The PDK used here is IHP SG13G2 with a modified .lib file: the timing, capacitance and power values were changed, while the .lef, .gds and wire RC files are unchanged. All results below are for the modified .lib, and differ from what the original PDK gives.

<file path="src/rtl/reg_share_arbiter.sv">
// ============================================================================
// Module   : reg_share_arbiter
// Purpose  : Round-robin arbiter that lets 4 requesters write one shared
//            register through an IDLE -> GRANT -> ACK handshake.
// Options  : REG_ARB_PARITY_EN adds the registered even-parity output dataPar.
// Revision : 1.0 - initial release
// ============================================================================
`default_nettype none

module reg_share_arbiter #(
  parameter int NBITS = 8
) (
  input  logic               clk,
  input  logic               rst,
  input  logic [3:0]         req,
  input  logic [4*NBITS-1:0] dataIn,
  output logic [3:0]         grant,
  output logic [3:0]         ack,
  output logic [NBITS-1:0]   dataReg,
  output logic [1:0]         owner,
  output logic               busy
`ifdef REG_ARB_PARITY_EN
  ,
  output logic               dataPar
`endif
);

  typedef enum logic [1:0] {
    S_IDLE  = 2'd0,
    S_GRANT = 2'd1,
    S_ACK   = 2'd2
  } state_t;

  state_t           r_state;
  logic [1:0]       r_win;
  logic [1:0]       r_ptr;
  logic [1:0]       r_owner;
  logic [3:0]       r_grant;
  logic [3:0]       r_ack;
  logic [NBITS-1:0] r_data;
  logic [NBITS-1:0] w_lane [4];
  logic [1:0]       w_pick;

  for (genvar gi = 0; gi < 4; gi++) begin : g_lane
    assign w_lane[gi] = dataIn[gi*NBITS +: NBITS];
  end

  // Walk downward so the request closest to the pointer is the last to win.
  function automatic logic [1:0] rr_pick(input logic [3:0] r, input logic [1:0] p);
    logic [1:0] idx;
    logic [1:0] pick;
    pick = p;
    for (int k = 3; k >= 0; k--) begin
      idx = p + 2'(k);
      if (r[idx]) pick = idx;
    end
    return pick;
  endfunction

  assign w_pick = rr_pick(req, r_ptr);

  always_ff @(posedge clk) begin
    if (rst) begin
      r_state <= S_IDLE;
      r_win   <= 2'd0;
      r_ptr   <= 2'd0;
      r_owner <= 2'd0;
      r_grant <= 4'd0;
      r_ack   <= 4'd0;
      r_data  <= '0;
    end else begin
      r_ack <= 4'd0;
      case (r_state)
        S_IDLE: begin
          if (|req) begin
            r_win   <= w_pick;
            r_grant <= 4'b0001 << w_pick;
            r_state <= S_GRANT;
          end
        end
        S_GRANT: begin
          r_grant <= 4'd0;
          // A withdrawn request aborts with no side effects at all.
          if (req[r_win]) begin
            r_data  <= w_lane[r_win];
            r_ack   <= 4'b0001 << r_win;
            r_owner <= r_win;
            r_ptr   <= r_win + 2'd1;
            r_state <= S_ACK;
          end else begin
            r_state <= S_IDLE;
          end
        end
        S_ACK: begin
          r_state <= S_IDLE;
        end
        default: begin
          r_grant <= 4'd0;
          r_state <= S_IDLE;
        end
      endcase
    end
  end

`ifdef REG_ARB_PARITY_EN
  logic r_par;

  always_ff @(posedge clk) begin
    if (rst) begin
      r_par <= 1'b0;
    end else if (r_state == S_GRANT && req[r_win]) begin
      r_par <= ^w_lane[r_win];
    end
  end

  assign dataPar = r_par;
`endif

  assign grant   = r_grant;
  assign ack     = r_ack;
  assign dataReg = r_data;
  assign owner   = r_owner;
  assign busy    = (r_state != S_IDLE);

endmodule

`default_nettype wire

</file>
<file path="config.mk">
export PLATFORM = ihp-sg13g2
export DESIGN_NAME = reg_share_arbiter
export DESIGN_NICKNAME = d
export VERILOG_FILES = /design/src/rtl/reg_share_arbiter.sv
export SDC_FILE = /design/constraint.sdc
export NUM_CORES = 1
export LEC_CHECK = 0
export BUFFER_PORTS_ARGS = -buffer_cell sg13g2_buf_2
export CAP_MARGIN = 20
export CORE_MARGIN = 20
export CORE_UTILIZATION = 54
export CTS_CLUSTER_DIAMETER = 80
export DETAILED_ROUTE_END_ITERATION = 8
export GPL_ROUTABILITY_DRIVEN = 0
export GPL_TIMING_DRIVEN = 0
export LIB_FILES = /design/modified/sg13g2_stdcell_typ_1p20V_25C.lib
export PLACE_DENSITY = 0.95
export SLEW_MARGIN = 5
export SYNTH_ARGS = -nofsm -noshare
export SYNTH_HDL_FRONTEND = slang
export SYNTH_SLANG_ARGS = --single-unit
</file>
<file path="constraint.sdc">
create_clock -name clk -period 3.6 [get_ports clk]
set_input_delay 0.18 -clock clk [delete_from_list [all_inputs] [get_ports clk]]
set_output_delay 0.18 -clock clk [all_outputs]
set_load 0.02 [all_outputs]
</file>
<file path="ihp-sg13g2_excerpts/config.mk">
# Some lines of ihp-sg13g2/config.mk
# A value set with ?= is a default, which the design's own settings replace.
export DONT_USE_CELLS += \
sg13g2_lgcp_1 \
sg13g2_sighold \
sg13g2_slgcp_1 \
sg13g2_dfrbp_2
export IO_PLACER_V ?= Metal2
export IO_PLACER_H ?= Metal3
export MIN_ROUTING_LAYER    ?= Metal2
export MAX_ROUTING_LAYER    ?= Metal5
</file>
<file path="ihp-sg13g2_excerpts/tech.lef">
# Some lines of ihp-sg13g2/lef/sg13g2_tech.lef
LAYER Metal1
  TYPE ROUTING ;
  DIRECTION HORIZONTAL ;
  PITCH 0.42 ;
  WIDTH 0.16 ;
END Metal1
LAYER Metal2
  TYPE ROUTING ;
  DIRECTION VERTICAL ;
  PITCH 0.48 ;
  WIDTH 0.20 ;
END Metal2
LAYER Metal3
  TYPE ROUTING ;
  DIRECTION HORIZONTAL ;
  PITCH 0.42 ;
  WIDTH 0.20 ;
END Metal3
LAYER Metal4
  TYPE ROUTING ;
  DIRECTION VERTICAL ;
  PITCH 0.48 ;
  WIDTH 0.20 ;
END Metal4
LAYER Metal5
  TYPE ROUTING ;
  DIRECTION HORIZONTAL ;
  PITCH 0.42 ;
  WIDTH 0.20 ;
END Metal5
# Some lines of ihp-sg13g2/lef/sg13g2_stdcell.lef
SITE CoreSite
  CLASS CORE ;
  SIZE 0.48 BY 3.78 ;
END CoreSite
</file>
<file path="ihp-sg13g2_excerpts/setRC.tcl">
# Some lines of ihp-sg13g2/setRC.tcl
# Resistance in kohm and capacitance in pF, per um of wire. Final timing uses extracted values instead.
set_layer_rc -layer Metal2 -resistance 2.53519E-03 -capacitance 1.69121E-04
set_layer_rc -layer Metal3 -resistance 1.54329E-03 -capacitance 1.82832E-04
set_layer_rc -layer Metal4 -resistance 6.31424E-04 -capacitance 1.66454E-04
set_layer_rc -layer Metal5 -resistance 6.84051E-04 -capacitance 8.57431E-05
set_wire_rc -signal -resistance 2.07259E-03 -capacitance 1.73072E-04
set_wire_rc -clock -resistance 2.48603E-03 -capacitance 1.44812E-04
</file>
<file path="ihp-sg13g2_excerpts/modified/cells.lib">
/* Modified .lib (not the original IHP SG13G2 values) */
/* An excerpt, not the whole library; the values are the modified ones that the flow read. It holds,
   for a selection of cell families, the type with the most total area after synthesis. It also
   covers part of the worst setup path after synthesis. Delay tables are given for some arcs of that
   path, cut to the rows and columns near its slews and loads. Of an arc's conditions, only those
   that set its delay on the path are kept. The other tables are samples, cut to their first index
   points. Everything else is left out. */
/* /design/modified/sg13g2_stdcell_typ_1p20V_25C.lib (modified) */
library (sg13g2_stdcell_typ_1p20V_25C) {
  delay_model : table_lookup;
  capacitive_load_unit (1,pf);
  leakage_power_unit : "1pW";
  time_unit : "1ns";
  voltage_unit : "1V";
  nom_voltage : 1.2;
  power_lut_template (POWER_7x7ds1) {
    variable_1 : input_transition_time;
    variable_2 : total_output_net_capacitance;
  }
  lu_table_template (TIMING_DELAY_7x7ds1) {
    variable_1 : input_net_transition;
    variable_2 : total_output_net_capacitance;
  }
  power_lut_template (passive_POWER_7x1ds1) {
    variable_1 : input_transition_time;
  }
  cell (sg13g2_a21oi_1) {
    area : 9.072;
    cell_leakage_power : 58.3833;
    pin (Y) {
      direction : "output";
      function : "!((A1*A2)+B1)";
      timing () {
        related_pin : "A2";
        timing_sense : negative_unate;
        timing_type : combinational;
        cell_rise (TIMING_DELAY_7x7ds1) {
          index_1 ("0.0186, 0.0966");
          index_2 ("0.001, 0.0234");
          values ( \
            "0.0664841, 0.225606", \
            "0.100581, 0.265761" \
          );
        }
      }
    }
    pin (A1) {
      direction : "input";
      capacitance : 0.00328517;
    }
    pin (A2) {
      direction : "input";
      capacitance : 0.00332394;
    }
    pin (B1) {
      direction : "input";
      capacitance : 0.00313734;
    }
  }
  cell (sg13g2_and4_1) {
    area : 14.5152;
    cell_leakage_power : 138.237;
    pin (X) {
      direction : "output";
      function : "(A*B*C*D)";
      timing () {
        related_pin : "A";
        timing_sense : positive_unate;
        timing_type : combinational;
        cell_rise (TIMING_DELAY_7x7ds1) {
          index_1 ("0.0186, 0.0966, 0.174");
          index_2 ("0.001, 0.0234, 0.039");
          values ( \
            "0.141091, 0.243846, 0.30035", \
            "0.178386, 0.281992, 0.338396", \
            "0.208847, 0.31359, 0.370369" \
          );
        }
      }
    }
    pin (A) {
      direction : "input";
      capacitance : 0.00291482;
    }
    pin (B) {
      direction : "input";
      capacitance : 0.00306982;
    }
    pin (C) {
      direction : "input";
      capacitance : 0.00306416;
    }
    pin (D) {
      direction : "input";
      capacitance : 0.00307395;
    }
  }
  cell (sg13g2_buf_8) {
    area : 23.5872;
    cell_leakage_power : 401.76;
    pin (X) {
      direction : "output";
      function : "A";
      timing () {
        related_pin : "A";
        timing_sense : positive_unate;
        timing_type : combinational;
        cell_rise (TIMING_DELAY_7x7ds1) {
          index_1 ("0.0186, 0.0966, 0.174");
          index_2 ("0.001, 0.1872");
          values ( \
            "0.0608987, 0.140295", \
            "0.10211, 0.182788", \
            "0.128921, 0.211739" \
          );
        }
      }
    }
    pin (A) {
      direction : "input";
      capacitance : 0.00848012;
    }
  }
  cell (sg13g2_dfrbpq_1) {
    area : 48.9888;
    cell_leakage_power : 352.256;
    pin (Q) {
      direction : "output";
      function : "IQ";
      timing () {
        related_pin : "CLK";
        timing_sense : non_unate;
        timing_type : rising_edge;
        cell_rise (TIMING_DELAY_7x7ds1) {
          index_1 ("0.0186, 0.0966, 0.174");
          index_2 ("0.001, 0.0234, 0.039");
          values ( \
            "0.175069, 0.248143, 0.296657", \
            "0.217149, 0.290866, 0.33951", \
            "0.245898, 0.31948, 0.368112" \
          );
        }
      }
    }
    pin (CLK) {
      direction : "input";
      capacitance : 0.00351749;
      internal_power () {
        rise_power (passive_POWER_7x1ds1) {
          index_1 ("0.0186, 0.0966");
          values ( \
            "0.0121515, 0.0117266" \
          );
        }
      }
    }
    pin (D) {
      direction : "input";
      capacitance : 0.00180292;
    }
    pin (RESET_B) {
      direction : "input";
      capacitance : 0.00646006;
    }
    ff (IQ,IQN) {
      clear : "RESET_B'";
      clocked_on : "CLK";
      next_state : "D";
    }
  }
  cell (sg13g2_inv_1) {
    area : 5.4432;
    cell_leakage_power : 33.3917;
    pin (Y) {
      direction : "output";
      function : "!(A)";
      timing () {
        related_pin : "A";
        timing_sense : negative_unate;
        timing_type : combinational;
        cell_rise (TIMING_DELAY_7x7ds1) {
          index_1 ("0.0186, 0.0966, 0.174");
          index_2 ("0.001, 0.0234, 0.039");
          values ( \
            "0.0224155, 0.0925376, 0.139669", \
            "0.0434184, 0.138843, 0.187853", \
            "0.0539106, 0.175523, 0.230248" \
          );
        }
      }
    }
    pin (A) {
      direction : "input";
      capacitance : 0.00324022;
    }
  }
  cell (sg13g2_mux2_1) {
    area : 18.144;
    pin (X) {
      direction : "output";
      function : "(!S*A0)+(S*A1)";
      timing () {
        related_pin : "S";
        timing_sense : negative_unate;
        timing_type : combinational;
        when : "(A0 * !A1)";
        cell_fall (TIMING_DELAY_7x7ds1) {
          index_1 ("0.0186, 0.0966");
          index_2 ("0.001, 0.0234, 0.039");
          values ( \
            "0.224543, 0.331588, 0.390114", \
            "0.278627, 0.385555, 0.444279" \
          );
        }
      }
    }
    pin (A0) {
      direction : "input";
      capacitance : 0.00239127;
    }
    pin (A1) {
      direction : "input";
      capacitance : 0.00248076;
    }
    pin (S) {
      direction : "input";
      capacitance : 0.00434327;
    }
  }
  cell (sg13g2_mux4_1) {
    area : 38.1024;
    cell_leakage_power : 241.787;
    pin (X) {
      direction : "output";
      function : "(A0*(!S0*!S1))+(A1*(S0*!S1))+(A2*(!S0*S1))+(A3*(S0*S1))";
      internal_power () {
        related_pin : "S1";
        rise_power (POWER_7x7ds1) {
          index_1 ("0.0186, 0.0966");
          index_2 ("0.001, 0.0234, 0.039");
          values ( \
            "0.00832885, 0.00866395, 0.00871513", \
            "0.00865745, 0.00906334, 0.00909" \
          );
        }
      }
    }
    pin (A0) {
      direction : "input";
      capacitance : 0.00239286;
    }
    pin (A1) {
      direction : "input";
      capacitance : 0.00237338;
    }
    pin (A2) {
      direction : "input";
      capacitance : 0.0023917;
    }
    pin (A3) {
      direction : "input";
      capacitance : 0.00244482;
    }
    pin (S0) {
      direction : "input";
      capacitance : 0.00709395;
    }
    pin (S1) {
      direction : "input";
      capacitance : 0.00431552;
    }
  }
  cell (sg13g2_nand2_1) {
    area : 7.2576;
    cell_leakage_power : 46.31;
    pin (Y) {
      direction : "output";
      function : "!(A*B)";
      timing () {
        related_pin : "B";
        timing_sense : negative_unate;
        timing_type : combinational;
        cell_fall (TIMING_DELAY_7x7ds1) {
          index_1 ("0.0186, 0.0966, 0.174");
          index_2 ("0.001, 0.0234");
          values ( \
            "0.0378658, 0.138429", \
            "0.06447, 0.178265", \
            "0.0798889, 0.212068" \
          );
        }
      }
      internal_power () {
        related_pin : "B";
        rise_power (POWER_7x7ds1) {
          index_1 ("0.0186, 0.0966");
          index_2 ("0.001, 0.0234");
          values ( \
            "0.00237851, 0.00255841", \
            "0.00219249, 0.00239242" \
          );
        }
      }
    }
    pin (A) {
      direction : "input";
      capacitance : 0.00303023;
    }
    pin (B) {
      direction : "input";
      capacitance : 0.00312703;
    }
  }
  cell (sg13g2_nor2_1) {
    area : 7.2576;
    cell_leakage_power : 64.6803;
    pin (Y) {
      direction : "output";
      function : "!(A+B)";
      timing () {
        related_pin : "A";
        timing_sense : negative_unate;
        timing_type : combinational;
        cell_rise (TIMING_DELAY_7x7ds1) {
          index_1 ("0.0186, 0.0966");
          index_2 ("0.001, 0.0234");
          values ( \
            "0.0570491, 0.235167", \
            "0.0892304, 0.277494" \
          );
        }
      }
    }
    pin (A) {
      direction : "input";
      capacitance : 0.00279743;
    }
    pin (B) {
      direction : "input";
      capacitance : 0.00268554;
    }
  }
  cell (sg13g2_o21ai_1) {
    area : 9.072;
    cell_leakage_power : 62.0536;
    pin (Y) {
      direction : "output";
      function : "!((A1+A2)*B1)";
      timing () {
        related_pin : "A2";
        timing_sense : negative_unate;
        timing_type : combinational;
        cell_rise (TIMING_DELAY_7x7ds1) {
          index_1 ("0.0186, 0.0966");
          index_2 ("0.001, 0.0234");
          values ( \
            "0.0900651, 0.333201", \
            "0.135362, 0.388068" \
          );
        }
      }
    }
    pin (A1) {
      direction : "input";
      capacitance : 0.00397843;
    }
    pin (A2) {
      direction : "input";
      capacitance : 0.00394191;
    }
    pin (B1) {
      direction : "input";
      capacitance : 0.00378736;
    }
  }
  cell (sg13g2_or2_1) {
    area : 9.072;
    cell_leakage_power : 73.5328;
    pin (X) {
      direction : "output";
      function : "(A+B)";
      timing () {
        related_pin : "A";
        timing_sense : positive_unate;
        timing_type : combinational;
        cell_rise (TIMING_DELAY_7x7ds1) {
          index_1 ("0.174, 0.3294");
          index_2 ("0.001, 0.0234");
          values ( \
            "0.20797, 0.327209", \
            "0.269373, 0.391968" \
          );
        }
      }
    }
    pin (A) {
      direction : "input";
      capacitance : 0.00224656;
    }
    pin (B) {
      direction : "input";
      capacitance : 0.00209038;
    }
  }
  cell (sg13g2_tiehi) {
    area : 7.2576;
    cell_leakage_power : 45.2916;
    pin (L_HI) {
      direction : "output";
      function : "1";
    }
  }
  cell (sg13g2_xor2_1) {
    area : 14.5152;
    cell_leakage_power : 86.864;
    pin (X) {
      direction : "output";
      function : "(A^B)";
      timing () {
        related_pin : "A";
        timing_sense : non_unate;
        timing_type : combinational;
        cell_rise (TIMING_DELAY_7x7ds1) {
          index_1 ("0.0186, 0.0966");
          index_2 ("0.001, 0.0234, 0.039");
          values ( \
            "0.0552026, 0.179227, 0.264171", \
            "0.0820992, 0.210341, 0.295561" \
          );
        }
      }
    }
    pin (A) {
      direction : "input";
      capacitance : 0.00735395;
    }
    pin (B) {
      direction : "input";
      capacitance : 0.00657358;
    }
  }
}
</file>
# results with the modified .lib
# Use of the excerpt's cells after synthesis
synth_cell_usage:
  columns: ["lib_cell", "n", "total_area_um2"]
  rows:
  - ["dfrbpq_1", 24, 1175.7]
  - ["mux4_1", 8, 304.8]
  - ["nand2_1", 21, 152.4]
  - ["a21oi_1", 12, 108.9]
  - ["o21ai_1", 10, 90.7]
  - ["nor2_1", 11, 79.8]
  - ["buf_8", 2, 47.2]
  - ["inv_1", 7, 38.1]
  - ["mux2_1", 2, 36.3]
  - ["or2_1", 3, 27.2]
  - ["and4_1", 1, 14.5]
  - ["xor2_1", 1, 14.5]
  - ["tiehi", 1, 7.3]
  - ["types not in the excerpt (14)", 31, 306.6]
  - ["total", 134, 2404.0]

# Cell delays on the worst setup path before layout
# Ideal clock, no wire load.
synth_launch:
  kind: "register to register"
  launch_clk_at_ns: 0.0000
synth_arcs:
  columns: ["lib_cell", "arc", "edge_in_out", "input_slew_ns", "output_load_pF", "cell_delay_ns"]
  rows:
  - ["dfrbpq_1", "CLK to Q", "rise to rise", 0.0000, 0.0086, 0.1898]
  - ["buf_8", "A to X", "rise to rise", 0.0520, 0.0328, 0.0922]
  - ["mux2_1", "S to X", "rise to fall", 0.0340, 0.0037, 0.2482]
  - ["o21ai_1", "A2 to Y", "fall to rise", 0.0596, 0.0111, 0.2254]
  - ["or2_1", "A to X", "rise to rise", 0.2268, 0.0148, 0.3033]
  - ["buf_8", "A to X", "rise to rise", 0.1304, 0.0324, 0.1276]
  - ["nand2_1", "B to Y", "rise to fall", 0.0376, 0.0033, 0.0549]
  - ["a21oi_1", "A2 to Y", "fall to rise", 0.0525, 0.0018, 0.0870]
synth_capture:
  t_arrival_ns: 1.3284
  required_ns: 3.4521
  slack_ns: 2.1238

# results with the modified .lib
==> results.py <==
metrics = {
    "synth": {
        "synthCells": 134,
        "synth-seq-cells": 24,
        "ys.flop_type": "dfrbpq_1",
        "synth_common_cells": "dfrbpq_1, nand2_1, a21oi_1",
        "yosysTopAreaCell": "dfrbpq_1",
        "synth_cell_types": 27,
        "yosysTopAreaCellShare_pct": 48.9,
        "yosysWarnings": 1,
        "synth_area_sq_mm": 0.00240,
        "yosysMostFrequentCell": "dfrbpq_1",
        "synth_area_leaders": "dfrbpq_1, mux4_1, nand2_1, a21oi_1, o21ai_1",
        "synth.avg_cell_area_sq_um": 17.9,
        "seq_area_frac_synth_pct": 48.9,
    },
    "routing": {
        "dr.pass1.iters": 4,
        "routed_wirelength_microns": 5870,
        "drt-initial-drc-count": 97,
        "wl_per_cell_microns": 26.2,
        "vias": 1261,
        "drc": 0,
        "via_per_inst": 5.63,
        "ant_nets": 0,
    },
    "setup_path": {
        "crit_type": "reg -> reg",
        "start_kind": "flip-flop",
        "r2r_end": "dataReg[5]",
        "r2r-start": "r_win[1]",
        "rr_worst_depth": 8,
        "worst-path-max-fanout": 8,
        "cp_slowest_stage_delay_ps": 350,
        "critical_path_required_ps": 3670,
        "endpoint_kind": "flip-flop",
        "worstPathCellList": "buf_8 -> mux2_1 -> o21ai_1 -> or2_1 -> buf_8 -> buf_1 -> nand2_1 -> a21oi_1",
        "critPathSlowestCell": "or2_1",
        "crit_top_cell": "buf_8",
        "regToRegSetupSlack_ps": 1650,
        "crit_arrival_ps": 2020,
    },
    "min_path": {
        "holdCritPathClass": "in -> reg",
        "hold_depth": 2,
        "min_to": "r_state[0]",
        "hp-start": "rst",
    },
    "flow_run": {
        "cap_viol_max_count": 0,
    },
    "timing": {
        "worstMarginPinSlew_ps": 475,
        "slew_violations": 0,
        "fin_crit_sh_pct": 54.2,
        "hold_violations": 0,
        "setup_viol": 0,
        "holdWs_ps": 164,
        "fmax_ghz": 0.513,
        "worst_slew_margin_rel_pct": 81.1,
        "drv_fanout": 0,
        "setup_tns_ps": 0,
        "period_needed_ps": 1950,
        "worst_slack_ps": 1650,
        "rsz0062_at_grt": "no",
        "fin_skew_ps": 7.84,
    },
    "floorplan": {
        "rows": 16,
        "taps": 0,
        "die_w_microns": 107,
        "boundaryPins": 57,
        "dieArea_sq_mm": 0.0114,
        "initial_core_util_pct": 60.0,
        "core_area_sq_mm": 0.00401,
        "die-height_microns": 107,
    },
    "clocking": {
        "cts_buffers": 5,
        "cts_buffer_depth": 2,
        "numClockSinks": 24,
        "hold_buffers": 0,
        "cts_root_buf": "buf_2",
        "cts_setup_buffers": 0,
        "postCtsResizedCells": 0,
        "htreeDepth": 2,
        "clkTransAtPathRegs_ps": 90,
        "cts_tree": "built",
        "clkLatencyLatePin_ps": 220,
    },
    "place": {
        "dp_hpwl_microns": 4950,
        "port_buffers": 56,
        "dp_slack_ps": 1730,
    },
    "global_routing": {
        "grt_pass1_vias": 1276,
        "grtUsageTotal_pct": 7.33,
        "grt_max_degree": 9,
        "gr-total-overflow": 0,
        "grt_pass1_wl_microns": 8810,
        "antenna_found_initial": 0,
    },
    "cells_and_area": {
        "final_util_pct": 79.1,
        "diodes": 0,
        "drive_above_1_share_pct": 28.6,
        "synthToLayoutAreaGrowth_pct": 31.8,
        "nFillCells": 163,
        "nets": 264,
    },
    "power": {
        "ir_drop_v": 0.00499,
        "combPwrFrac_pct": 20.1,
        "p_int_uw": 519,
        "pwr-share-clk_pct": 14.4,
        "powerDensity_mw_per_mm2": 204,
        "leakagePower_uw": 0.0509,
        "seqPwrFrac_pct": 65.5,
        "p_sw_share_pct": 19.8,
        "p_switching_uw": 128,
    },
    "run_status": {
        "status": "completed",
    },
}
==> stage by stage <==
step                      std cells  cell area [sq um]  total power, uW
after floorplan                 157               2570              517
after global placement          213               3080              553
after detailed placement        219               3120              562
after CTS                       224               3170              648
after global routing            224               3170              669
final                           224               3170              647
==> power by group through the flow <==
stage | Clock [uW] | Sequential (uW) | Combinational [uW]
detailed placement | 0 | 433 | 129
global placement | 0 | 432 | 121
finish | 93.4 | 424 | 130
CTS | 95.1 | 424 | 129
floorplan | 0 | 438 | 78.8
global route | 105 | 424 | 139
==> worst max path at each step <==
stage                         from    endpoint  depth (start not counted)
after floorplan           r_win[1]  dataReg[0]                          7
after CTS                 r_win[1]  dataReg[5]                          8
final                     r_win[1]  dataReg[5]                          8
after global routing      r_win[1]  dataReg[6]                          8
after detailed placement  r_win[1]  dataReg[5]                          8
after global placement    r_win[1]    r_ptr[1]                          6
==> flip-flops by register name (all words and copies together), names as in the netlist <==
name / count
owner: 2
r_state: 2
ack: 4
r_win: 2
grant: 4
dataReg: 8
r_ptr: 2
==> final cells by class <==
cell class	instances	area (sq um)	area share, %
flip-flops and latches	24	1180	37.1
tie cells	24	174	5.50
repair buffers	62	552	17.4
inverters	7	38.1	1.20
clock buffers	5	45.4	1.43
multi-input cells	94	1090	34.4
plain buffers	8	92.5	2.92
==> kinds of logic (layout without fill, tap and decap cells) <==
group | after synthesis | after routing | share of synthesized area, %
mux | 10 | 10 | 14.2
buf+inv | 15 | 82 | 5.43
other cells | 1 | 24 | 0.302
simple gates | 57 | 57 | 20.1
compound gates | 26 | 26 | 10.5
xor+xnor | 1 | 1 | 0.604
flops | 24 | 24 | 48.9
==> routing by layer <==
metal   track usage, %  wire length [microns]
Metal2            21.0                   3330
Metal3            9.77                   2230
Metal4          0.0435                    296
Metal5               0                     18
==> worst max-delay path, delay by kind of cell (launching register included) <==
kind,cells,cell delay (ps)
AND/OR/NAND/NOR,2,460
buffers and inverters,3,440
AO/OA/AOI/OAI,2,390
multiplexers,1,260
flip-flops,1,240
==> layout by cell type, fill, tap and decap left out, drive strengths merged, types with 2 or more instances in the layout <==
cell / Yosys / routed
buf: 8 / 75
nor4: 2 / 2
dfrbpq: 24 / 24
or2: 3 / 3
mux4: 8 / 8
inv: 7 / 7
nand3b: 2 / 2
nand2: 21 / 21
a21oi: 12 / 12
nand2b: 7 / 7
tiehi: 1 / 24
nor2b: 3 / 3
nor3: 3 / 3
a221oi: 2 / 2
nor2: 11 / 11
o21ai: 10 / 10
mux2: 2 / 2
(Power assumes the default switching activity.)
